===== config.mk =====
export PLATFORM = ihp-sg13g2
export DESIGN_NAME = order_entry_arbiter
export DESIGN_NICKNAME = d
export VERILOG_FILES = /design/src/rtl/order_entry_arbiter.sv
export SDC_FILE = /design/constraint.sdc
export NUM_CORES = 1
export LEC_CHECK = 0
export ABC_AREA = 1
export ABC_CLOCK_PERIOD_IN_PS = 1700
export BUFFER_PORTS_ARGS = -buffer_cell sg13g2_buf_2
export CAP_MARGIN = 20
export CORE_UTILIZATION = 46
export CTS_CLUSTER_SIZE = 8
export DETAILED_ROUTE_END_ITERATION = 10
export PLACE_DENSITY = 0.77
export REMOVE_ABC_BUFFERS = 1
export SLEW_MARGIN = 20
export SYNTH_ARGS = -nofsm -noshare
export SYNTH_HDL_FRONTEND = slang
export SYNTH_SLANG_ARGS = --single-unit

===== constraint.sdc =====
create_clock -name clk_125mhz -period 1.7 [get_ports clk_125mhz]
set_clock_uncertainty 0.15 [all_clocks]
set_input_delay 0.425 -clock clk_125mhz [delete_from_list [all_inputs] [get_ports clk_125mhz]]
set_output_delay 0.425 -clock clk_125mhz [all_outputs]
set_load 0.03 [all_outputs]

===== src/rtl/order_entry_arbiter.sv =====
// Round-robin arbiter for the shared order-entry TX path with token-bucket rate limiting
// and session sequence stamping. Optional kill switch enabled by defining OE_KILL_SWITCH_EN.
module order_entry_arbiter #(
    parameter int NUM_REQ    = 4,
    parameter int ORDER_W    = 64,
    parameter int SEQ_W      = 32,
    parameter int BUCKET_MAX = 8,
    parameter int REFILL_DIV = 125,
    localparam int SRC_W = (NUM_REQ > 1) ? $clog2(NUM_REQ) : 1,
    localparam int TOK_W = $clog2(BUCKET_MAX + 1),
    localparam int REF_W = (REFILL_DIV > 1) ? $clog2(REFILL_DIV) : 1
) (
    input  logic                       clk_125mhz,
    input  logic                       rst,
    input  logic [NUM_REQ-1:0]         req_valid,
    input  logic [NUM_REQ*ORDER_W-1:0] req_order,
    output logic [NUM_REQ-1:0]         req_ready,
    output logic                       ord_valid,
    output logic [ORDER_W-1:0]         ord_data,
    output logic [SRC_W-1:0]           ord_src,
    output logic [SEQ_W-1:0]           ord_seq,
    input  logic                       ord_ready,
    output logic [TOK_W-1:0]           tokens_avail,
`ifdef OE_KILL_SWITCH_EN
    input  logic                       kill_sw,
    output logic [15:0]                drop_cnt,
`endif
    output logic                       busy
);

    typedef enum logic {IDLE, SEND} state_t;

    state_t           state, state_nxt;
    logic [SRC_W-1:0] rr_ptr;
    logic [TOK_W-1:0] tokens;
    logic [SEQ_W-1:0] seq_cnt;
    logic [REF_W-1:0] refill_cnt;
    logic [SRC_W-1:0] probe;
    logic [SRC_W-1:0] pick;
    logic             any_hit;
    logic             refill_tick;
    logic             tokens_ok;
    logic             grant;
    logic             take;

    assign refill_tick  = (refill_cnt == REF_W'(REFILL_DIV - 1));
    // A refill landing on an empty bucket makes a grant legal in the same cycle.
    assign tokens_ok    = (tokens != '0) || refill_tick;
    assign tokens_avail = tokens;
    assign ord_valid    = (state == SEND);
    assign busy         = (state == SEND);

    always_comb begin
        probe   = '0;
        pick    = '0;
        any_hit = 1'b0;
        for (int k = 1; k <= NUM_REQ; k++) begin
            probe = SRC_W'((int'(rr_ptr) + k) % NUM_REQ);
            if (!any_hit && req_valid[probe]) begin
                pick    = probe;
                any_hit = 1'b1;
            end
        end
    end

`ifdef OE_KILL_SWITCH_EN
    logic drop;
    assign grant = !rst && !kill_sw && (state == IDLE) && any_hit && tokens_ok;
    assign drop  = !rst && kill_sw && any_hit;
    assign take  = grant || drop;
`else
    assign grant = !rst && (state == IDLE) && any_hit && tokens_ok;
    assign take  = grant;
`endif

    always_comb begin
        req_ready = '0;
        if (take) begin
            req_ready[pick] = 1'b1;
        end
    end

    always_comb begin
        state_nxt = state;
        case (state)
            IDLE:    if (grant) state_nxt = SEND;
            SEND:    if (ord_ready) state_nxt = IDLE;
            default: state_nxt = IDLE;
        endcase
    end

    always_ff @(posedge clk_125mhz) begin
        if (rst) begin
            state      <= IDLE;
            tokens     <= TOK_W'(BUCKET_MAX);
            rr_ptr     <= SRC_W'(NUM_REQ - 1);
            seq_cnt    <= '0;
            refill_cnt <= '0;
            ord_data   <= '0;
            ord_src    <= '0;
            ord_seq    <= '0;
        end else begin
            state      <= state_nxt;
            refill_cnt <= refill_tick ? '0 : refill_cnt + 1'b1;
            if (take) begin
                rr_ptr <= pick;
            end
            if (grant) begin
                ord_data <= req_order[pick*ORDER_W +: ORDER_W];
                ord_src  <= pick;
                ord_seq  <= seq_cnt;
                seq_cnt  <= seq_cnt + 1'b1;
            end
            // Consume and refill in the same cycle cancel out.
            if (grant && !refill_tick) begin
                tokens <= tokens - 1'b1;
            end else if (!grant && refill_tick && tokens != TOK_W'(BUCKET_MAX)) begin
                tokens <= tokens + 1'b1;
            end
        end
    end

`ifdef OE_KILL_SWITCH_EN
    always_ff @(posedge clk_125mhz) begin
        if (rst) begin
            drop_cnt <= '0;
        end else if (drop && drop_cnt != 16'hFFFF) begin
            drop_cnt <= drop_cnt + 16'd1;
        end
    end
`endif

endmodule


Word-level counts from Yosys, hierarchy flattened
Index checks and enable logic that the tools add are counted.
Widths: inputs -> output; s select.

word-level totals
  bits of input ports = 263
  logic and storage cells = 70
  register bits after elaboration = 144
  output and inout port bits = 108

operators by class
  add/subtract/negate cells = 8
  order comparisons = 6
  bitwise operators = 1
  reductions and logical operators = 20
  multiplexer cells = 24
  eq/ne operators = 2
  shift operators = 1

operators by type and width
  cell                   number
  $shiftx 256x9->64      1
  $add 32x1->32 const B  1
  $lt 2x3->1 const B     5
  $mux 4                 3
  $mux 1                 11
  $logic_and 1x1->1      10
  $bmux 1 s2             4
  $mux 2                 4
  $add 7x1->7 const B    1
  $eq 7x7->1 const B     1
  $logic_not 1->1        6
  $add 2x1->2 const B    2
  $add 2x2->2 const B    2
  $add 4x1->4 const B    1
  $ne 4x4->1 const B     1
  $reduce_bool 4->1      1
  $sub 4x1->4 const B    1
  $demux 1 s2            1
  $ge 2x1->1 const B     1
  $pmux 1 s2             1
  $reduce_bool 2->1      1
  $reduce_or 2->1        1
  $logic_or 1x1->1       1
  $not 1->1              1

Logic depth before layout (Yosys ltp)
Gate-level depths: netlist (run 1).

  depth after elaboration = 20
  depth in mapped cells = 19
  depth with buffers taken out = 16

Least setup slack after synthesis (run 1)
No wires, ideal clock.

  kind = input -> output
  start = in rst
  end = out req_ready[0]
  cell stages on the path = 8
  setup slack = -0.391 ns
  arrival time = 1.516 ns
  cell sequence = buf_2 > nor2_1 > nand3_1 > buf_4 > buf_2 > buf_1 > buf_2 > nor3_1

on the way
  longest elaborated chain between the ends = 5

ends and longest elaborated chain
  what                            line  text
  from (decl)                     14    input logic rst,
  $logic_not 1->1                 72    assign grant = !rst && (state == IDLE) && any_hit && tokens_ok;
  $logic_and 1x1->1 (3 in a row)  72
  $mux 4                          78    if (take) begin
  to (decl)                       17    output logic [NUM_REQ-1:0] req_ready,

Every way passes these cells.

Worst setup path in the final report (run 1)
  start = reg rr_ptr[0]
  end = out req_ready[0]

on the way
  longest elaborated chain between the ends = 18
  elaborated cells on any way between the ends = 34
  those cells by class = add/sub (4); order compare (2); mux (19); reduce/logical (9)

ends and longest elaborated chain
  what                                                                   line  text
  from (decl)                                                            34    logic [SRC_W-1:0] rr_ptr;
  from (signal assigned)                                                 96    rr_ptr <= SRC_W'(NUM_REQ - 1);
  from (signal assigned)                                                 106   rr_ptr <= pick;
  $add 2x1->2                                                            58    probe = SRC_W'((int'(rr_ptr) + k) % NUM_REQ);
  $bmux 1 s2                                                             59    if (!any_hit && req_valid[probe]) begin
  $mux 1 (implied by the code)                                           59
  $mux 1                                                                 59
  $logic_not 1->1                                                        59
  $logic_and 1x1->1                                                      59
  $mux 1                                                                 59
  $logic_not 1->1                                                        59
  (+2 left out)                                                          -
  $logic_not 1->1                                                        59
  $logic_and 1x1->1                                                      59
  $mux 2                                                                 59
  $lt 2x3->1 (implied by the code) / $ge 2x1->1 (equally long branches)  79    req_ready[pick] = 1'b1;
  $logic_and 1x1->1 (implied by the code)                                79
  $mux 1 (implied by the code)                                           79
  $demux 1 s2                                                            79
  $mux 4 *                                                               78

Mark *: on every way between the ends. The rest lies on a longest branch, timed or not. The select of a mux whose other input is x is not followed.

==> results of run 1 <==
## where the power goes
| group | internal [mW] | total [mW] | switching [mW] |
|---|---|---|---|
| logic | 2.76 | 5.77 | 3.02 |
| registers | 5.20 | 5.37 | 0.172 |
| clock network | 2.81 | 4.05 | 1.24 |
| total | 10.8 | 15.2 | 4.43 |
## cells by family (layout without fill, tap and decap cells)
kind of cell	count (synthesis)	in the layout	synth area share
AND/OR/NAND/NOR	587	587	0.3191
buffers and inverters	133	705	0.08601
flip-flops	144	144	0.4613
XOR/XNOR	2	2	0.001898
other	1	144	0.0004746
AO/OA/AOI/OAI	221	221	0.1312
## synth_stat cells (2+ instances only)
cell type / number
buf_8: 17
inv_2: 3
buf_4: 15
inv_1: 52
nor2b_1: 69
nand2_2: 12
nand2b_1: 6
nand2_1: 186
nand3b_1: 2
nor3_2: 3
buf_1: 39
nand3_1: 140
xnor2_1: 2
nor2_1: 116
nor2_2: 9
and2_1: 5
o21ai_1: 99
nor4_1: 2
a21oi_1: 121
buf_2: 5
dfrbpq_1: 144
nand4_1: 7
nor3_1: 27
## how the worst max path moves through the flow
stage	startpoint	endpoint	slack [ns]	cells past startpoint
after detailed placement	req_valid[2]	ord_data[46]$_SDFFE_PP0P_	-0.71	19
after CTS	rr_ptr[0]$_SDFFE_PP1P_	req_ready[0]	-0.45	11
final	rr_ptr[0]$_SDFFE_PP1P_	req_ready[0]	-0.53	11
after global routing	rr_ptr[0]$_SDFFE_PP1P_	req_ready[0]	-0.62	11
after floorplan	req_valid[3]	req_ready[2]	-2.89	8
after global placement	req_valid[2]	ord_data[9]$_SDFFE_PP0P_	-0.53	17
## flip-flops by register name, summed over array words and instances, names as in the netlist
signal,flops
busy,1
ord_seq,32
ord_src,2
refill_cnt,7
rr_ptr,2
seq_cnt,32
ord_data,64
tokens_avail,4
## cells in the final DEF, fill, tap and decap left out, drive strengths merged
| cell | count |
|---|---|
| a21oi | 121 |
| and2 | 5 |
| and3 | 1 |
| nand2 | 198 |
| nor4 | 3 |
| nand2b | 6 |
| a22oi | 1 |
| xnor2 | 2 |
| tiehi | 144 |
| dfrbpq | 144 |
| nand3 | 140 |
| nand4 | 7 |
| nand3b | 2 |
| inv | 72 |
| o21ai | 99 |
| buf | 633 |
| nor3 | 30 |
| nor2 | 125 |
| nor2b | 70 |
## per-layer routing
metal / vias to the layer above / part of all wire
Metal1: 5006 / -
Metal2: 4365 / 0.55
Metal3: 335 / 0.40
Metal4: 9 / 0.050
Metal5: - / 0.0018
## per-stage QoR
| step | hold WS (ns) | TNS, ns | power (mW) | util |
|---|---|---|---|---|
| floorplan | 0.1210 | -286.39 | 7.871 | - |
| global placement | 0.1254 | -41.04 | 10.28 | 0.6432 |
| detailed placement | 0.1298 | -50.61 | 10.38 | 0.6436 |
| CTS | 0.09018 | -20.13 | 14.78 | 0.7066 |
| global route | 0.09829 | -36.53 | 15.91 | 0.7274 |
| finish | 0.1180 | -23.38 | 15.20 | 0.7274 |
## what timing repair did
action | 4_1_cts | 5_1_grt
resized for setup | 61 | 102
setup endpoints to repair | 117 | 123
setup buffers | 15 | 12
pin swaps | 9 | 20
gates cloned | 0 | 0
## final cells by class
type | instances | share of cell area
clock buffers | 49 | 0.06398
clock inverters | 16 | 0.003704
inverters | 56 | 0.01405
multi-input cells | 810 | 0.3102
flip-flops and latches | 144 | 0.3001
tie cells | 144 | 0.04445
repair buffers | 584 | 0.2635
## critical path: cells and delay by family (launching register included)
kind	cells	cell delay, ns
and+or+nand+nor	7	0.64
buffers and inverters	3	0.30
DFF	1	0.19
xor gates and xnor gates	1	0.17
==> reports/metrics.csv, run 1 <==
stage;metric;value;unit
run_status;status;complete, but fails checks;
run_status;failing checks;fanout limit, setup timing;
routing;Metal2 WL;25090;um
final_layout;fraction of layout cells with a size suffix above 1;0.3627;
synth;Synth area leaders;dfrbpq_1, nand2_1, nand3_1;
power;Leak;743.3;nW
final_layout;# diodes;0;
hold_path;Hold Path Origin;ord_ready;
routing;first drt pass iteration count;5;
timing;Final period util;1.313;
routing;Detail Route Antenna Nets;0;
critical_path;worst r2r src;rr_ptr[0]$_SDFFE_PP1P_;
routing;via-per-instance ratio;5.388;
placed_design;Final Wtd Congestion;0.6051;
critical_path;CP required;1.12;ns
routing;DRT iter0 DRCs;646;
critical_path;Slowest-stage cell, CP;dfrbpq_2;
die;Top Ports;371;
placed_design;IO buf count;370;
routing;vias post-DR;9715;
die;std cell rows;47;
timing;Final setup viols;80;
timing;final worst setup slack;-0.5319;ns
die;core area;32320;um2
critical_path;crit end category;output port;
critical_path;FF-to-FF End;ord_data[9]$_SDFFE_PP0P_;
flow_run;max-cap violation count;0;
global_routing;GRT Metal3 Usage;0.1809;
placed_design;Place WS;-0.7088;ns
die;DIE HEIGHT;217.3;um
final_layout;fill count;1529;
power;PwrDens;646.4;nW/um2
critical_path;worst path arrival time;1.66;ns
hold_path;WHS Path Cells;3;
routing;DRC;0;
hold_path;Hold Crit Endpoint;busy$_SDFF_PP0_;
timing;max-slew violations;0;
synth;ys flop type;dfrbpq_1;
timing;RSZ-0062 raised after global routing;true;
die;die area;47230;um2
routing;drt total wl;45640;um
hold_path;min-delay worst type;in -> reg;
power;Worst VDD drop;0.01357;V
critical_path;CP peak stage delay;0.19;ns
die;starting density of the core;0.4732;
timing;headroom to the max-slew limit;0.8894;
synth;Post-Synthesis Cells;1088;
cts;CTS tree;done;
synth;Synth top area share;0.4613;
placed_design;DP Area;20800;um2
global_routing;global routing usage on Metal2;0.3255;
die;Tapcell Cnt;0;
cts;number of buffers created by CTS;49;
global_routing;largest net degree at the start of global routing;17;
placed_design;placed cell count;1712;
timing;Max Fclk;448.0;MHz
final_layout;area of the multi-input gates;7294;um2
synth;Avg Cell Area, Syn;14.06;um2
die;die width;217.3;um
routing;Metal3 routed WL;18180;um
global_routing;first-pass GRT wire length;67000;um
critical_path;worst r2r path cells;16;
timing;Final Hold Viols;0;
cts;later-pin clock latency in the skew report;0.37;ns
cts;hold_buf cts;0;
synth;yosys warns;1;
synth;post-synth top area cell;dfrbpq_1;
final_layout;Final Instance Area;23510;um2
placed_design;DP Wirelength;36530;um
routing;wire per inst;25.31;um
global_routing;Congestion Overflow GR;0;
final_layout;Layout Cells excl Fill;1803;
final_layout;Register Area;7056;um2
timing;Min Clock Period, post-route;2.232;ns
synth;Synth cell types;30;
cts;H-tree levels;5;
critical_path;Critical Setup Path Class;reg -> out;
synth;post-synthesis cell area;15290;um2
synth;synthesis-stage register bit count;144;
global_routing;vias in the first global route;9545;
cts;Clock Pin Slew Worst Setup and Hold Paths;0.03;ns
global_routing;GR Util All Layers;0.1231;
cts;Max clock buf depth;3;
final_layout;final net count;2052;
critical_path;critical-path maximum fanout;7;
synth;register area share after synthesis;0.4613;
global_routing;global-route layer with the greatest usage;Metal2;
timing;slew of the pin with the lowest slew margin;0.2773;ns
critical_path;FF-to-FF setup slack;-0.37;ns
routing;DR WL Metal4;2295;um
cts;Sink Count;144;
critical_path;crit path cell chain;buf_8 -> xnor2_1 -> and2_2 -> nor2_2 -> nand2_1 -> nand2_2 -> nor2_2 -> nor2b_2 -> buf_2 -> nor3_2 -> buf_8;
global_routing;Metal4 Usage GRT;0.002326;
timing;max-fanout violation count;1;
critical_path;Setup crit start kind;flop;
final_layout;area grow syn2layout;53.73;%
global_routing;initial antenna violation count;0;
cts;Root Buffer;buf_8;
Note: power is estimated with default switching activity, not from simulation.
==> run 2: changes to the inputs <==
ABC_CLOCK_PERIOD_IN_PS = 2300   (was 1700)
CORE_MARGIN = 22   (was unset)
CORE_UTILIZATION = 51   (was 46)
PLACE_DENSITY = 0.81   (was 0.77)
clock period = 2.3 ns   (was 1.7 ns; I/O delays follow)
==> run 2 against run 1 <==
Net effect:
- the flow finishes with violations (fanout limit)
- via count is 2.9% lower
- sequential power is 26% lower
- setup slack better by 0.54 ns
- clock-buffer cell count stayed put
- critical path type unchanged
==> reports/metrics.csv, run 2 (synthesis gave the netlist of run 1 again) <==
stage;metric;value;unit
critical_path;worst path bufs/invs;3;
timing;Final period util;0.9946;
run_status;status;complete, but fails checks;
hold_path;Hold Crit Endpoint;ord_seq[30]$_SDFFE_PP0P_;
power;Leak;629.2;nW
routing;first drt pass iteration count;4;
critical_path;Slowest-stage cell, CP;dfrbpq_2;
final_layout;fill count;1419;
timing;RSZ-0062 raised after global routing;true;
final_layout;final core occ;0.7386;
cts;later-pin clock latency in the skew report;0.37;ns
power;Worst VDD drop;0.009169;V
hold_path;min-delay worst type;reg -> reg;
global_routing;vias in the first global route;9373;
timing;slew of the pin with the lowest slew margin;0.2402;ns
die;die width;217.2;um
die;DIE HEIGHT;217.2;um
cts;hold_buf cts;0;
run_status;failing checks;fanout limit;
routing;wire per inst;26.67;um
die;die area;47160;um2
final_layout;area grow syn2layout;41.96;%
timing;Min Clock Period, post-route;2.288;ns
critical_path;worst path arrival time;1.56;ns
timing;final worst setup slack;0.01235;ns
critical_path;CP delay by family, top;simple AND/OR/NAND/NOR gates;
final_layout;fraction of layout cells with a size suffix above 1;0.2957;
routing;drt total wl;46090;um
timing;max-slew violations;0;
final_layout;most frequent cells in the layout;buf_2, nand2_1, tiehi, dfrbpq_1, nand3_1;
power;PwrDens;479.2;nW/um2
critical_path;critical path depth;12;
critical_path;FF-to-FF End;ord_data[62]$_SDFFE_PP0P_;
critical_path;CP required;1.57;ns
die;Top Ports;371;
critical_path;Setup crit start kind;flop;
cts;CTS tree;done;
critical_path;most frequent cell on the critical path;nand2_2;
final_layout;number of flip-flops under the largest register name;64;
timing;max-fanout violation count;1;
critical_path;worst r2r src;rr_ptr[0]$_SDFFE_PP1P_;
placed_design;Final Wtd Congestion;0.6459;
hold_path;Hold Path Origin;ord_seq[30]$_SDFFE_PP0P_;
cts;Sink Count;144;
global_routing;GR Util All Layers;0.1264;
placed_design;DP Wirelength;38070;um
cts;Clock Pin Slew Worst Setup and Hold Paths;0.03;ns
placed_design;Place WS;-0.007544;ns
routing;DRC;0;
critical_path;CP peak stage delay;0.26;ns
routing;via-per-instance ratio;5.458;
final_layout;# diodes;0;
flow_run;max-cap violation count;0;
timing;headroom to the max-slew limit;0.9042;
critical_path;Critical Setup Path Class;reg -> out;
critical_path;crit path cell chain;inv_8 -> nand2_2 -> nand2_1 -> nand2_1 -> nand2_2 -> inv_2 -> nand2_2 -> nand3_1 -> nor2b_2 -> nand2_2 -> nor2_2 -> buf_8;
cts;Root Buffer;buf_8;
placed_design;IO buf count;370;
cts;number of buffers created by CTS;49;
final_layout;Top Registers;ord_data x64, ord_seq x32, seq_cnt x32;
final_layout;Layout Cells excl Fill;1728;
routing;Detail Route Antenna Nets;0;
cts;H-tree levels;5;
critical_path;critical-path maximum fanout;7;
timing;Max Fclk;437.1;MHz
final_layout;commonest non-fill, non-tap cell in the layout;buf_2;
final_layout;final net count;1977;
timing;Final setup viols;0;
die;core area;29390;um2
placed_design;placed cell count;1651;
cts;Max clock buf depth;3;
final_layout;most flop-heavy register;ord_data;
die;starting density of the core;0.5203;
power;total power;10.40;mW
global_routing;first-pass GRT wire length;67680;um
critical_path;FF-to-FF setup slack;0.23;ns
routing;vias post-DR;9431;
global_routing;Congestion Overflow GR;0;
timing;Final Hold Viols;0;
die;Tapcell Cnt;0;
global_routing;largest net degree at the start of global routing;17;
die;std cell rows;45;
routing;DRT iter0 DRCs;617;
critical_path;worst r2r path cells;18;
global_routing;initial antenna violation count;0;
timing;Hold WS;0.1369;ns
critical_path;crit end category;output port;
hold_path;WHS Path Cells;2;
## run 2: worst max path at each step
| stage | start | end | slack (ns) |
|---|---|---|---|
| after CTS | rr_ptr[0]$_SDFFE_PP1P_ | req_ready[2] | 0.00006 |
| final | rr_ptr[0]$_SDFFE_PP1P_ | req_ready[1] | 0.01 |
| after detailed placement | req_valid[2] | ord_data[19]$_SDFFE_PP0P_ | -0.008 |
| after global placement | req_valid[2] | ord_data[1]$_SDFFE_PP0P_ | 0.03 |
| after floorplan | req_valid[3] | req_ready[2] | -2.59 |
| after global routing | rr_ptr[0]$_SDFFE_PP1P_ | req_ready[1] | -0.12 |
## run 2: routing by layer
metal   part of all wire  track usage  vias to the layer above  wire length [um]
Metal1                 -            -                     4846                 -
Metal4             0.054     0.007836                        6              2489
Metal2              0.53       0.3264                     4249             24560
Metal3              0.41       0.1882                      330             19010
Metal5           0.00069            0                        -                32
## run 2: worst reg2reg max path, stage delays in order (launching register included)
cell	delay, ns
dfrbpq_2	0.26
inv_8	0.05
nand2_2	0.03
nand2_1	0.08
nand2_1	0.06
nand2_2	0.07
inv_2	0.05
nand2_2	0.07
nand3_1	0.05
nor2b_2	0.20
inv_4	0.06
buf_1	0.10
buf_8	0.10
nor2_2	0.09
buf_2	0.13
buf_1	0.15
a21oi_1	0.09
nor2b_1	0.08
nor2_1	0.07
## run 2: layout make-up
cell class | instances | area (um2) | area share
clock buffer | 49 | 1504 | 0.06928
clock inverter | 16 | 87.09 | 0.004011
inverter | 56 | 333.9 | 0.01538
multi-input combinational | 810 | 6996 | 0.3222
sequential | 144 | 7056 | 0.3250
tie | 144 | 1045 | 0.04814
timing repair buffer | 509 | 4688 | 0.2159
## run 2: metrics by stage
step | setup TNS [ns] | instance area [um2]
6_report | 0 | 21710
5_1_grt | -0.3629 | 21710
4_1_cts | 0 | 21500
3_5_place_dp | -0.007544 | 19880
3_3_place_gp | 0 | 19880
2_1_floorplan | -220.58 | 15340
## run 2: repair_timing
item,CTS,global route
setup buffers,2,10
hold endpoints to repair,0,0
pin swaps,1,13
resized for setup,4,30
endpoints found under the setup margin,4,4
## run 2: power by group
group | switching (mW) | internal, mW
registers | 0.137 | 3.84
logic | 2.08 | 1.35
clock network | 0.909 | 2.08
==> run 3: changes to the inputs <==
PLACE_DENSITY = 0.86   (was 0.81)
==> run 3 against run 2 <==
Net effect:
- cell area decreased by 0.95%
- combinational power decreased by 4%
- setup slack got worse by 0.030 ns
- via count increased by 0.66%
- die area unchanged
- power decreased by 1.3%
- critical path depth decreased by 2
- the run ends with fanout limit, setup timing unresolved
- clock power about the same
- non-clock buffer count decreased by 10
- sequential share of layout area increased by 0.31 points
- largest cell class unchanged
==> reports/metrics.csv, run 3 (synthesis gave the netlist of run 1 again) <==
stage;metric;value;unit
global_routing;first-pass GRT wire length;68040;um
power;Leak;639.3;nW
critical_path;FF-to-FF setup slack;0.22;ns
critical_path;crit end category;output port;
die;Top Ports;371;
placed_design;IO buf count;370;
routing;first drt pass iteration count;5;
power;PwrDens;477.5;nW/um2
cts;Sink Count;144;
die;std cell rows;45;
power;total power;10.27;mW
die;Tapcell Cnt;0;
power;switching share of power;0.2986;
final_layout;number of flip-flops under the largest register name;64;
final_layout;final core occ;0.7316;
critical_path;most frequent cell on the critical path;nand2_1;
timing;setup TNS;-0.02133;ns
final_layout;fraction of layout cells with a size suffix above 1;0.2899;
critical_path;CP peak stage delay;0.25;ns
run_status;failing checks;fanout limit, setup timing;
timing;Final period util;1.008;
cts;number of buffers created by CTS;49;
power;Worst VDD drop;0.01212;V
routing;via-per-instance ratio;5.526;
timing;slew of the pin with the lowest slew margin;0.2323;ns
critical_path;CP required;1.57;ns
cts;Max clock buf depth;3;
cts;Clock Pin Slew Worst Setup and Hold Paths;0.03;ns
global_routing;largest net degree at the start of global routing;17;
timing;RSZ-0062 raised after global routing;true;
global_routing;GRT Metal3 Usage;0.1834;
global_routing;Congestion Overflow GR;0;
timing;Max Fclk;431.5;MHz
critical_path;FF-to-FF End;ord_data[15]$_SDFFE_PP0P_;
global_routing;global-route layer with the greatest usage;Metal2;
run_status;status;complete, but fails checks;
critical_path;worst path arrival time;1.59;ns
hold_path;min-delay worst type;reg -> reg;
final_layout;final net count;1967;
routing;vias post-DR;9493;
critical_path;crit path cell chain;xnor2_1 -> and2_2 -> nor2_2 -> nand2_1 -> nand2_1 -> nor2_1 -> nor2b_2 -> buf_1 -> nor3_2 -> buf_2;
placed_design;DP Wirelength;37440;um
routing;wire per inst;26.27;um
routing;drt total wl;45130;um
critical_path;Setup crit start kind;flop;
placed_design;Final Wtd Congestion;0.6243;
critical_path;worst r2r path cells;15;
final_layout;most frequent cells in the layout;buf_2, nand2_1, tiehi, dfrbpq_1, nand3_1;
timing;Final setup viols;2;
global_routing;GR Util All Layers;0.1261;
timing;Min Clock Period, post-route;2.318;ns
final_layout;most flop-heavy register;ord_data;
die;starting density of the core;0.5203;
power;Net Sw Power;3.066;mW
final_layout;# diodes;0;
hold_path;Hold Crit Endpoint;ord_seq[30]$_SDFFE_PP0P_;
hold_path;WHS Path Cells;2;
cts;Root Buffer;buf_8;
timing;max-slew violations;0;
routing;DRC;0;
flow_run;max-cap violation count;0;
cts;CTS tree;done;
routing;DRT iter0 DRCs;521;
timing;max-fanout violation count;1;
final_layout;fill count;1421;
timing;final worst setup slack;-0.01776;ns
global_routing;global routing usage on Metal2;0.3329;
power;Logic pwr share;0.321;
cts;H-tree levels;5;
timing;headroom to the max-slew limit;0.9074;
routing;Detail Route Antenna Nets;0;
critical_path;Critical Setup Path Class;reg -> out;
power;internal power;7.203;mW
global_routing;initial antenna violation count;0;
critical_path;Slowest-stage cell, CP;dfrbpq_2;
hold_path;Hold Path Origin;ord_seq[30]$_SDFFE_PP0P_;
critical_path;critical-path maximum fanout;7;
final_layout;commonest non-fill, non-tap cell in the layout;buf_2;
final_layout;Top Registers;ord_data x64, ord_seq x32, seq_cnt x32;
critical_path;worst r2r src;rr_ptr[0]$_SDFFE_PP1P_;
die;DIE HEIGHT;217.2;um
global_routing;Metal4 Usage GRT;0.006157;
die;die area;47160;um2
cts;later-pin clock latency in the skew report;0.38;ns
power;clock power share;0.291;
global_routing;vias in the first global route;9508;
timing;Final Hold Viols;0;
timing;Hold WS;0.1340;ns
final_layout;area grow syn2layout;40.61;%
die;die width;217.2;um
die;core area;29390;um2
power;Seq pwr share;0.388;
[run 3: cell types whose count changed in the layout (fill, tap and decap cells not counted), sizes merged]
cell  delta
buf     -10
[run 3: repair_timing]
action | CTS | global route
resized for setup | 2 | 11
setup endpoints to repair | 4 | 4
endpoints found under the hold margin | 0 | 0
setup buffers | 1 | 3
pin swaps | 0 | 3
hold buffers | 0 | 0
[run 3: power by group through the flow]
stage | sequential (mW) | clock [mW] | combinational (mW)
2_1_floorplan | 4.27 | 0 | 1.55
3_3_place_gp | 3.99 | 0 | 3.15
3_5_place_dp | 4.01 | 0 | 3.21
4_1_cts | 3.98 | 3.02 | 3.24
5_1_grt | 4.01 | 3.15 | 3.61
6_report | 3.98 | 2.99 | 3.30
[run 3: stage by stage]
step | setup WS [ns] | cell area [um2] | instances
after CTS | 0.003649 | 21440 | 1715
after global placement | 0.01197 | 19840 | 1649
after global routing | -0.1851 | 21500 | 1718
after detailed placement | -0.05030 | 19840 | 1649
final | -0.01776 | 21500 | 1718
after floorplan | -2.588 | 15340 | 1154
[run 3: worst max-delay path by stage]
stage,end,start,slack (ns),cells after the start
after floorplan,req_ready[2],req_valid[3],-2.59,8
after global placement,ord_data[43]$_SDFFE_PP0P_,req_valid[2],0.01,18
after detailed placement,ord_data[43]$_SDFFE_PP0P_,req_valid[2],-0.05,18
after CTS,req_ready[1],rr_ptr[0]$_SDFFE_PP1P_,0.004,13
after global routing,req_ready[3],rr_ptr[0]$_SDFFE_PP1P_,-0.19,10
final,req_ready[0],rr_ptr[0]$_SDFFE_PP1P_,-0.02,10
[run 3: critical path, delay by kind of cell (launching register included)]
family                    cells  cell delay, ns
buffers and inverters         2            0.23
xor gates and xnor gates      1            0.19
DFF                           1            0.25
and+or+nand+nor               7            0.55
[run 3: layout make-up]
cell class              count  area [um2]  area share
tie cells                 144        1045     0.04860
repair buffers            499        4529      0.2106
clock buffers              49        1504     0.06995
multi-input cells         810        6955      0.3234
flip-flops and latches    144        7056      0.3281
inverters                  56       328.4     0.01527
clock inverters            16       87.09    0.004050
[run 3: routing by layer]
layer   wire length (um)  part of all wire
Metal4              2807             0.062
Metal5                 0                 0
Metal2             23990              0.53
Metal3             18330              0.41
